**src/rtl/output_interface.sv**
```systemverilog
// rtl/output_interface.sv - captures a ciphertext block on engine completion and streams it out MSB byte first
module output_interface #(
    parameter int BLOCK_BYTES = 16,
    parameter int CNT_W       = 4
) (
    input  logic                     clk,
    input  logic                     rst_,
    input  logic                     engine_done,
    input  logic [8*BLOCK_BYTES-1:0] cipher_in,
    output logic [7:0]               dout,
    output logic                     dout_valid,
    input  logic                     dout_ready,
    output logic                     busy,
    output logic                     tx_done,
    output logic                     overrun,
    input  logic                     overrun_clr
);

    localparam int              W    = 8 * BLOCK_BYTES;
    localparam logic [CNT_W-1:0] LAST = CNT_W'(BLOCK_BYTES - 1);

    typedef enum logic [1:0] {
        S_IDLE,
        S_SEND,
        S_DONE
    } state_t;

    state_t           state;
    state_t           next_state;
    logic [W-1:0]     shreg;
    logic [CNT_W-1:0] cnt;
    logic             done_q;
    logic             done_rise;
    logic             load;
    logic             xfer;

    assign done_rise = engine_done & ~done_q;

    always_ff @(posedge clk or posedge rst_) begin
        if (rst_) begin
            state <= S_IDLE;
        end else begin
            state <= next_state;
        end
    end

    always_comb begin
        next_state = state;
        load       = 1'b0;
        xfer       = 1'b0;
        dout_valid = 1'b0;
        busy       = 1'b0;
        tx_done    = 1'b0;
        case (state)
            S_IDLE: begin
                if (done_rise) begin
                    load       = 1'b1;
                    next_state = S_SEND;
                end
            end
            S_SEND: begin
                dout_valid = 1'b1;
                busy       = 1'b1;
                xfer       = dout_ready;
                if (dout_ready && (cnt == LAST)) begin
                    next_state = S_DONE;
                end
            end
            S_DONE: begin
                busy       = 1'b1;
                tx_done    = 1'b1;
                next_state = S_IDLE;
            end
            default: begin
                next_state = S_IDLE;
            end
        endcase
        dout = dout_valid ? shreg[W-1 -: 8] : 8'h00;
    end

    // cnt saturates at LAST so it never exceeds the block size for any legal parameter pair
    always_ff @(posedge clk or posedge rst_) begin
        if (rst_) begin
            shreg  <= '0;
            cnt    <= '0;
            done_q <= 1'b0;
        end else begin
            done_q <= engine_done;
            if (load) begin
                shreg <= cipher_in;
                cnt   <= '0;
            end else if (xfer) begin
                shreg <= shreg << 8;
                if (cnt != LAST) begin
                    cnt <= cnt + CNT_W'(1);
                end
            end
        end
    end

    // A rise while busy drops that block; set takes priority over clear
    always_ff @(posedge clk or posedge rst_) begin
        if (rst_) begin
            overrun <= 1'b0;
        end else if (done_rise && (state != S_IDLE)) begin
            overrun <= 1'b1;
        end else if (overrun_clr) begin
            overrun <= 1'b0;
        end
    end

endmodule
```
**config.mk**
```make
export PLATFORM = asap7
export DESIGN_NAME = output_interface
export DESIGN_NICKNAME = d
export VERILOG_FILES = /design/src/rtl/output_interface.sv
export SDC_FILE = /design/constraint.sdc
export NUM_CORES = 1
export LEC_CHECK = 0
export ABC_AREA = 1
export BUFFER_PORTS_ARGS = -buffer_cell BUFx2_ASAP7_75t_R
export CAP_MARGIN = 15
export CORE_ASPECT_RATIO = 1.5
export CORE_MARGIN = 2
export CORE_UTILIZATION = 40
export CORNER = TC
export DETAILED_ROUTE_END_ITERATION = 8
export PLACE_DENSITY = 0.64
export SETUP_SLACK_MARGIN = 50.0
export SLEW_MARGIN = 5
export SYNTH_ARGS = -nofsm -noshare
export SYNTH_HDL_FRONTEND = slang
export SYNTH_SLANG_ARGS = --single-unit
```
**constraint.sdc**
```tcl
# times in ps, capacitances in fF
create_clock -name clk -period 955 [get_ports clk]
set_clock_uncertainty 5 [all_clocks]
set_input_delay 47.75 -clock clk [delete_from_list [all_inputs] [get_ports clk]]
set_output_delay 47.75 -clock clk [all_outputs]
set_load 1 [all_outputs]
```
* After elaboration in Yosys (flattened, before gate mapping)
Index checks and enable logic that the tools add are counted.
** Storage, ports and cells
- Register bits after elaboration :: 136
- Input port bits :: 133
- Output and inout port bits :: 12
- Logic and storage cells :: 41
** Operators by class
- Add/sub/neg operators :: 1
- Eq/ne operators :: 6
- Multiplexer cells :: 17
- Bitwise operators :: 2
- Reductions and logical operators :: 10
** Operators by type and width (number)
- two-way mux 128 bit :: 2
- two-way mux 4 bit :: 3
- two-way mux 1 bit :: 8
- two-way mux 8 bit :: 1
- nonzero test 2 bit :: 4
- adder 4 x 1 -> 4 bit (second input constant) :: 1
- equality test 4 bit (second input constant) :: 1
- two-way mux 2 bit :: 2
- != test 2 bit (second input constant) :: 2
- != test 4 bit (second input constant) :: 1
- one-hot mux 2 bit (2 select lines) :: 1
- AND reduction 2 bit :: 2
- equality test 2 x 1 -> 1 bit (second input constant) :: 1
- equality test 2 bit (second input constant) :: 1
- logical AND 1 bit :: 2
- zero test 2 bit :: 1
- OR reduction 2 bit :: 1
- bitwise AND 1 bit :: 1
- NOT 1 bit :: 1

* Longest topological paths before layout
Gate-level depths: netlist (run 1).
- Word-level depth :: 6
- Gate-level depth with buffers :: 8
- Gate-level depth less buffers :: 6

* Worst setup path after synthesis (run 1)
No wires, ideal clock.
- Path type :: flip-flop to flip-flop
- From :: register state[0]
- To :: register shreg[10]
- Library setup time :: 24.3 ps
- Arrival :: 249.4 ps
- Required time :: 925.7 ps
- Slack :: 676.2 ps
- Cell stages (with the launch flop) :: 7
- Buffers on the path :: 2
- Period minus slack after synthesis :: 278.8 ps
- Cells stage by stage :: DFFASRHQNx1 INVx2 NAND3x1 BUFx3 BUFx2 OA21x2 OAI21x1
** Between the ends
- Word-level cells in the longest chain between the ends :: 3
- Elaborated cells on any way between the ends :: 6
- Those cells by class :: eq/ne: 1; mux: 3; reduce/logical: 2
** Ends and longest elaborated chain
- start: declaration :: line 28 : state_t state;
- start signal: assignment :: line 43 : state <= next_state;
- equality test 2 x 1 -> 1 bit or zero test 2 bit (tied branches) :: line 54 : case (state)
- two-way mux 1 bit :: line 54
- nonzero test 2 bit (no line) or two-way mux 128 bit (tied branches)
- end signal: assignment :: line 90 : shreg <= cipher_in;
- end signal: assignment :: line 93 : shreg <= shreg << 8;
- end: declaration :: line 30 : logic [W-1:0] shreg;
Several ways; a longest one is shown, not always the timed one.
A chain may end at the register's enable or synchronous reset.

* Worst setup path in the final report (run 1)
- From :: register state[1]
- To :: register shreg[20]
The elaborated chain is that of the path after synthesis.

==> reports/results.txt, run 1 <==
Yosys cell types -> 25
Fin Setup TNS -> 0 ps
total power -> 0.867 mW
Filler Cell Count -> 1507
Cell Pwr Density -> 5520 nW/um^2
critical path's top delay family -> buffers and inverters
register area -> 51.6 um^2
CTS tree -> built
setup bufs post-CTS -> 0
Worst Reg-to-Reg Cells -> 7
fin crit share -> 55.3%
max incr delay on CP -> 104 ps
Slew Limit Fails -> 0
first-pass GRT wire length -> 4160 um
highest metal used -> M5
nets -> 1502
total congestion overflow -> 0
hold_buf cts -> 256
Cell Chain, Critical Path -> NAND2x2 -> NOR2x2 -> INVx8 -> BUFx24 -> BUFx3 -> NOR2x1 -> OAI21x1
hold_ws -> 2.30 ps
headroom to the max-slew limit -> 33.5%
Tightest Pin Transition -> 213 ps
Initial Util -> 40.8%
area occupied by multi-input gates -> 52.8 um^2
row cnt -> 76
Worst setup EP type -> register
DR WL M3 -> 1250 um
Post-DP HPWL -> 1620 um
dpl cells -> 1239
number of top-level pins -> 145
reg2reg end -> shreg[20]$_DFFE_PP0P_
worst vdd rail ir drop -> 1.66 mV
cts repair resizes -> 0
Cell Area, Placed -> 132 um^2
CTS max path bufs -> 2
die height -> 24.8 um
pre-CTS WS -> 443 ps
worst skew pair latency -> 86 ps
setup violators final -> 0
die area -> 443 um^2
Non-Filler Cell Area, Final -> 157 um^2
critical path class -> register to register
Fin. Hold Viols -> 0
Period minus WS final -> 528 ps
share of cells above drive strength 1 -> 41.3%
H-tree levels -> 4
final std cells w/o fill -> 1533
leakage -> 112 nW
post-synthesis cell count -> 856
area delta synth->final -> 36.4%
outcome -> finished clean
clk slew on worst S/H paths -> 16 ps
slowest CP cell -> BUFx3
RR Startpoint -> state[1]$_DFFE_PP0P_
Antenna diodes -> 0
critical path peak fanout -> 77
Via Count -> 8817
Post-DRT Antenna Nets -> 0
DRC -> 0
Die X -> 17.9 um
Final Util -> 55.6%
RSZ-0062 raised after global routing -> no
WL M4 -> 192 um
Inserted Clock Buffers -> 17
Worst R2R Setup Slack -> 427 ps
Synth Area per Inst -> 0.135 um^2
Root Driver -> BUFx4
clk sink count -> 136
Syn Std Cell Area -> 115 um^2
Initial DRC Count -> 190
GPL Wtd Cong -> 0.530
GRT Util Overall -> 7.08%
CP bufs+invs -> 3
total wire length -> 2570 um
core footprint -> 283 um^2
drt wl/cell -> 1.67 um
setup ws final -> 427 ps
#FFs+latches synth -> 136
Max-Cap Viols -> 0
worst min path class -> input port to asynchronous set/reset pin
port buffer count -> 144
vias per cell -> 5.75
M2 wire length -> 1020 um
Worst setup SP type -> register
Yosys Warn Count -> 1
post-synthesis sequential area ratio -> 44.8%
CP arrival -> 585 ps
Max Freq -> 1890 MHz
pin count of the biggest net entering global routing -> 186
Pre-antenna DRT Iters -> 3
CP Data Required Time -> 1012 ps
vias in the first global route -> 8439
==> report_power, final <==
group | internal [mW] | switching, mW
Sequential | 0.271 | 0.0463
Combinational | 0.168 | 0.210
Clock | 0.109 | 0.0631
==> Yosys cell counts, drive strengths merged <==
master	instances	area, um^2
OR2	1	0.0875
AOI21	10	1.17
AND4	5	0.510
NAND3	1	0.160
AND2	2	0.175
AO32	1	0.117
INV	136	5.99
OA21	115	11.7
OAI21	117	13.6
NOR3	1	0.292
DFFASRHQN	136	51.6
TIEHI	1	0.0437
NOR2	132	11.7
NAND2	130	11.4
OR3	5	0.437
OAI22	8	1.17
XNOR2	1	0.160
BUF	53	4.75
AO21	1	0.0875
==> state kept, by name, summed over array words and instances (netlist names) <==
| register | cells |
|---|---|
| cnt | 4 |
| done_q | 1 |
| overrun | 1 |
| shreg | 128 |
| state | 2 |
==> layout make-up <==
class                           instances  share of cell area (%)
Sequential cell                       136                    32.8
Timing Repair Buffer                  412                    19.7
Tie cell                              136                    3.79
Inverter                              136                    3.90
Multi-Input combinational cell        530                    33.6
Clock buffer                           31                    3.35
Tap cell                              152                    2.82
==> how the worst max path moves through the flow <==
stage	from	endpoint	slack, ps	cells past startpoint
floorplan	rst_	cnt[0]$_DFFE_PP0P_	535	1
global placement	state[1]$_DFFE_PP0P_	shreg[48]$_DFFE_PP0P_	446	6
detailed placement	state[1]$_DFFE_PP0P_	cnt[0]$_DFFE_PP0P_	443	6
CTS	state[1]$_DFFE_PP0P_	cnt[0]$_DFFE_PP0P_	438	6
global route	state[1]$_DFFE_PP0P_	shreg[2]$_DFFE_PP0P_	439	6
finish	state[1]$_DFFE_PP0P_	shreg[20]$_DFFE_PP0P_	427	7
==> worst reg2reg max path, stage delays in order, from the launching register on <==
cell	delay, ps
DFFASRHQNx1	98
NAND2x2	34
NOR2x2	48
INVx8	41
BUFx24	49
BUFx3	151
NOR2x1	60
OAI21x1	20
==> cell usage in the layout, fill, tap and decap left out, drive strengths merged <==
| master | n |
|---|---|
| BUF | 443 |
| NAND2 | 130 |
| NOR3 | 1 |
| XNOR2 | 1 |
| NOR2 | 132 |
| OAI21 | 117 |
| AOI21 | 10 |
| INV | 136 |
| OA21 | 115 |
| DFFASRHQN | 136 |
| AO21 | 1 |
| TIEHI | 136 |
| OR3 | 5 |
| OAI22 | 8 |
| AO32 | 1 |
| AND4 | 5 |
| NAND3 | 1 |
| AND2 | 2 |
| OR2 | 1 |
==> metal layers <==
layer	vias to the layer above	track usage (%)
M7	-	0
M6	0	0
M5	0	2.09
M4	71	2.25
M3	375	14.2
M2	4815	16.0
M1	3556	-
==> kinds of logic (layout without fill, tap and decap cells) <==
logic type	after synthesis	after routing	share of synthesized area, %
and+or+nand+nor	277	277	21.5
AOI/OAI and AO/OA	252	252	24.2
buffers and inverters	189	579	9.33
DFF	136	136	44.8
other	1	136	0.0380
xor gates and xnor gates	1	1	0.139
Power figures use the tool's default switching activity.
==> inputs of run 2 (changes only) <==
==> constraint.sdc (replaced) <==
# times in ps, capacitances in fF
create_clock -name clk -period 520 [get_ports clk]
set_clock_uncertainty 5 [all_clocks]
set_input_delay 26 -clock clk [delete_from_list [all_inputs] [get_ports clk]]
set_output_delay 26 -clock clk [all_outputs]
set_load 1 [all_outputs]
==> run 2 against run 1 <==
Worst setup slack lost 340 ps; register-to-register slack lost 340 ps; sequential power grew 84%; sequential cell count is the same; clock power grew 77%; cell count grew 12%; design area grew 8.5%; critical path type unchanged; critical endpoint is now shreg[81]$_DFFE_PP0P_; largest power group unchanged.
==> reports/results.txt, run 2 (synthesized netlist as in run 1, its figures left out) <==
Tightest Pin Transition -> 245 ps
total congestion overflow -> 0
H-tree levels -> 4
commonest non-fill, non-tap cells in the layout -> BUFx2 (589), DFFASRHQNx1 (136), TIEHIx1 (136), INVx1 (132), NOR2x1 (130)
Initial DRC Count -> 129
Post-DRT Antenna Nets -> 0
total power -> 1.65 mW
critical path peak fanout -> 91
RSZ-0062 raised after global routing -> no
hold_ws -> 5.56 ps
DR WL M3 -> 1410 um
Initial Util -> 40.8%
row cnt -> 76
Via Count -> 9669
Cell Pwr Density -> 9670 nW/um^2
port buffer count -> 144
leading cell type in the layout, fill and taps excluded -> BUFx2
Slew Limit Fails -> 0
vias in the first global route -> 8605
Antenna diodes -> 0
leakage -> 131 nW
Worst setup SP type -> register
drt wl/cell -> 1.61 um
hold_buf cts -> 257
fin crit share -> 83.6%
max reg flops -> 128
CTS tree -> built
area delta synth->final -> 47.9%
top flop regs -> shreg x128, cnt x4, state x2
Root Driver -> BUFx4
Die X -> 17.9 um
setup bufs post-CTS -> 0
clk sink count -> 136
Fin. Hold Viols -> 0
outcome -> finished clean
nets -> 1691
CP Data Required Time -> 581 ps
die height -> 24.8 um
vias per cell -> 5.61
worst min path class -> input port to register
Filler Cell Count -> 1435
register area -> 51.6 um^2
WL M4 -> 225 um
share of cells above drive strength 1 -> 48.4%
Period minus WS final -> 435 ps
DRC -> 0
GRT Util Overall -> 7.28%
number of top-level pins -> 145
worst skew pair latency -> 86 ps
core footprint -> 283 um^2
RR Startpoint -> state[1]$_DFFE_PP0P_
CP Launch Point -> state[1]$_DFFE_PP0P_
setup violators final -> 0
Max-Cap Viols -> 0
critical path class -> register to register
M2 wire length -> 1020 um
Pre-antenna DRT Iters -> 4
CP arrival -> 496 ps
worst vdd rail ir drop -> 3.17 mV
Worst setup EP type -> register
first-pass GRT wire length -> 4240 um
CTS max path bufs -> 2
total wire length -> 2770 um
Max Freq -> 2300 MHz
headroom to the max-slew limit -> 23.3%
Largest Register -> shreg
Post-DP HPWL -> 1660 um
area occupied by multi-input gates -> 52.8 um^2
cts repair resizes -> 0
pin count of the biggest net entering global routing -> 92
hold_sp -> cipher_in[16]
clk slew on worst S/H paths -> 16 ps
die area -> 443 um^2
Inserted Clock Buffers -> 17
Fin Setup TNS -> 0 ps
GPL Wtd Cong -> 0.543
==> run 2: cell types whose count changed in the layout (fill, tap and decap cells not counted), sizes merged <==
cell  previous run  this run
BUF            443       623
INV            136       146
==> run 2: report_power, final <==
| part | internal [mW] | leakage (nW) | switching [mW] |
|---|---|---|---|
| Clock | 0.173 | 7.09 | 0.131 |
| Combinational | 0.354 | 101 | 0.406 |
| Sequential | 0.498 | 22.8 | 0.0858 |
| Total | 1.02 | 131 | 0.623 |
==> run 2: final timing paths <==
| kind | to | slack, ps | depth (start not counted) |
|---|---|---|---|
| max reg2reg | shreg[81]$_DFFE_PP0P_ | 85 | 8 |
| min in group asynchronous | shreg[43]$_DFFE_PP0P_ | 10 | 4 |
| min reg2reg | cnt[3]$_DFFE_PP0P_ | 57 | 1 |
| max in group asynchronous | done_q$_DFF_PP0_ | 359 | 5 |
| min | shreg[16]$_DFFE_PP0P_ | 6 | 6 |
| max | shreg[81]$_DFFE_PP0P_ | 85 | 8 |
==> run 2: through the flow <==
| stage | std cells | util (%) | setup WS, ps | cell area, um^2 |
|---|---|---|---|---|
| after floorplan | 991 | - | 122 | 121 |
| after global placement | 1247 | 47.1 | 134 | 133 |
| after detailed placement | 1247 | 47.1 | 133 | 133 |
| after CTS | 1536 | 55.5 | 104 | 157 |
| after global routing | 1723 | 60.3 | 77.4 | 170 |
| final | 1723 | 60.3 | 85.1 | 170 |
==> run 2: area by class of cell <==
class                   instances  share of cell area, %
multi-input cells             530                   31.0
flip-flops and latches        136                   30.3
repair buffers                601                   26.1
inverters                     136                   3.59
tie cells                     136                   3.49
well taps                     152                   2.60
clock buffers                  22                   2.46
clock inverters                10                  0.471
==> run 2: worst max-delay path: stages (launching register included) <==
cell and delay, ps:
DFFASRHQNx1 97, NAND2x2 33, NOR2x2 48, INVx8 64, BUFx6f 58, NOR2x1 19
BUFx2 23, OAI21x1 11, BUFx2 19
==> run 2: metal layers <==
layer	share of wire (%)	global-route usage [%]
M7	0	0
M6	0	0
M5	4.4	2.87
M4	8.1	2.71
M3	51	14.7
M2	37	15.4
==> inputs of run 3 (changes only) <==
==> constraint.sdc (replaced) <==
# times in ps, capacitances in fF
create_clock -name clk -period 420 [get_ports clk]
set_clock_uncertainty 5 [all_clocks]
set_input_delay 21 -clock clk [delete_from_list [all_inputs] [get_ports clk]]
set_output_delay 21 -clock clk [all_outputs]
set_load 1 [all_outputs]
==> run 3 against run 2 <==
Sequential share of layout area is 1.4 points lower; routed wire length is 5.9% higher; largest power group unchanged; critical path depth is 2 higher; critical path type unchanged; hold slack worse by 1.9 ps; worst setup slack worse by 17 ps; critical endpoint is now shreg[56]$_DFFE_PP0P_; design area is 4.8% higher; via count is 4.5% higher; power is 32% higher.
==> reports/results.txt, run 3 (synthesized netlist as in run 1, its figures left out) <==
die area -> 443 um^2
DRC -> 0
pin count of the biggest net entering global routing -> 88
register area -> 51.6 um^2
max reg flops -> 128
Slew Limit Fails -> 0
Max-Cap Viols -> 0
leakage -> 141 nW
Sw Share -> 36.5%
row cnt -> 76
Fin Setup TNS -> 0 ps
CTS tree -> built
vias per cell -> 5.56
first-pass GRT wire length -> 4240 um
Antenna diodes -> 0
die height -> 24.8 um
Via Count -> 10100
sequential power share -> 33.4%
Largest Register -> shreg
Pre-antenna DRT Iters -> 3
GPL Wtd Cong -> 0.544
Post-DRT Antenna Nets -> 0
Post-DP HPWL -> 1700 um
leading cell type in the layout, fill and taps excluded -> BUFx2
nets -> 1788
headroom to the max-slew limit -> 34.4%
top flop regs -> shreg x128, cnt x4, state x2
Tightest Pin Transition -> 210 ps
worst min path class -> input port to register
GRT Util Overall -> 7.34%
Worst setup EP type -> register
Filler Cell Count -> 1410
clk sink count -> 136
Initial Util -> 40.8%
WL M4 -> 241 um
Max Freq -> 2840 MHz
total congestion overflow -> 0
setup violators final -> 0
clock power share -> 17.4%
DR WL M3 -> 1500 um
critical path class -> register to register
Initial DRC Count -> 133
fin crit share -> 83.9%
core footprint -> 283 um^2
Final Util -> 63.2%
Die X -> 17.9 um
worst vdd rail ir drop -> 3.72 mV
Root Driver -> BUFx4
Cell Pwr Density -> 12200 nW/um^2
Net Sw Power -> 0.794 mW
outcome -> finished clean
CP arrival -> 424 ps
Gate power share -> 49.2%
Period minus WS final -> 352 ps
port buffer count -> 144
clk slew on worst S/H paths -> 14 ps
drt wl/cell -> 1.62 um
Inserted Clock Buffers -> 17
commonest non-fill, non-tap cells in the layout -> BUFx2 (669), DFFASRHQNx1 (136), TIEHIx1 (136), INVx1 (132), NOR2x1 (130)
Int Pwr -> 1.38 mW
total wire length -> 2940 um
Worst setup SP type -> register
vias in the first global route -> 8514
worst skew pair latency -> 86 ps
Fin. Hold Viols -> 0
area delta synth->final -> 55.0%
number of top-level pins -> 145
critical path peak fanout -> 27
H-tree levels -> 4
area occupied by multi-input gates -> 52.9 um^2
RSZ-0062 raised after global routing -> no
CTS max path bufs -> 2
CP Data Required Time -> 492 ps
share of cells above drive strength 1 -> 51.4%
M2 wire length -> 1080 um
run 3: routing by layer:
layer	GRT usage, %	up-vias	part of all wire [%]
M7	0	-	0
M6	0	0	0
M5	2.55	0	3.8
M4	2.70	80	8.2
M3	15.0	484	51
M2	15.6	5414	37
M1	-	4127	-
run 3: per-stage QoR:
stage / power [mW] / instances / hold WS [ps] / setup WS [ps] / area [um^2]
after floorplan: 1.45 / 991 / 5.62 / 141 / 121
after global placement: 1.55 / 1250 / 24.8 / 67.4 / 134
after detailed placement: 1.55 / 1250 / 24.8 / 60.7 / 134
after CTS: 2.03 / 1539 / -51.1 / 52.1 / 157
after global routing: 2.26 / 1818 / -0.969 / 62.4 / 179
final: 2.18 / 1818 / 3.65 / 67.7 / 179
run 3: power groups by stage:
stage               clock, mW  sequential, mW  combinational [mW]
floorplan                   0           0.712               0.740
global placement            0           0.733               0.813
detailed placement          0           0.731               0.821
CTS                     0.385           0.726               0.921
global route            0.397           0.737                1.13
finish                  0.378           0.726                1.07
run 3: area by class of cell:
type	instances	area share, %
sequential	136	28.9
multi-input combinational	530	29.6
timing repair buffer	697	29.3
timing repair inverter	1	0.0653
tap	152	2.48
clock inverter	1	0.0408
tie	136	3.33
inverter	136	3.47
clock buffer	29	2.75
run 3: critical path, stage by stage (launching register included):
cell	delay, ps
DFFASRHQNx1	67
BUFx3	36
INVx1	22
NOR3x2	32
NOR2x2	20
BUFx6f	27
BUFx3	22
BUFx6f	25
NAND2x1	29
OAI21x1	14
BUFx2	20
run 3: worst paths after layout:
kind | cells after the start | from | slack (ps) | endpoint
worst max-delay path | 10 | state[1]$_DFFE_PP0P_ | 68 | shreg[56]$_DFFE_PP0P_
worst min-delay path | 6 | cipher_in[92] | 4 | shreg[92]$_DFFE_PP0P_
worst max register to register | 10 | state[1]$_DFFE_PP0P_ | 68 | shreg[56]$_DFFE_PP0P_
worst min register to register | 1 | cnt[3]$_DFFE_PP0P_ | 55 | cnt[3]$_DFFE_PP0P_
max in group asynchronous | 6 | rst_ | 251 | state[0]$_DFFE_PP0P_
min in group asynchronous | 5 | rst_ | 18 | shreg[43]$_DFFE_PP0P_
run 3: what timing repair did:
action                                 4_1_cts  5_1_grt
endpoints found under the hold margin      213      173
setup buffers                                0       17
setup endpoints to repair                    0       57
gates resized for setup                      0        7
hold buffers                               259      260
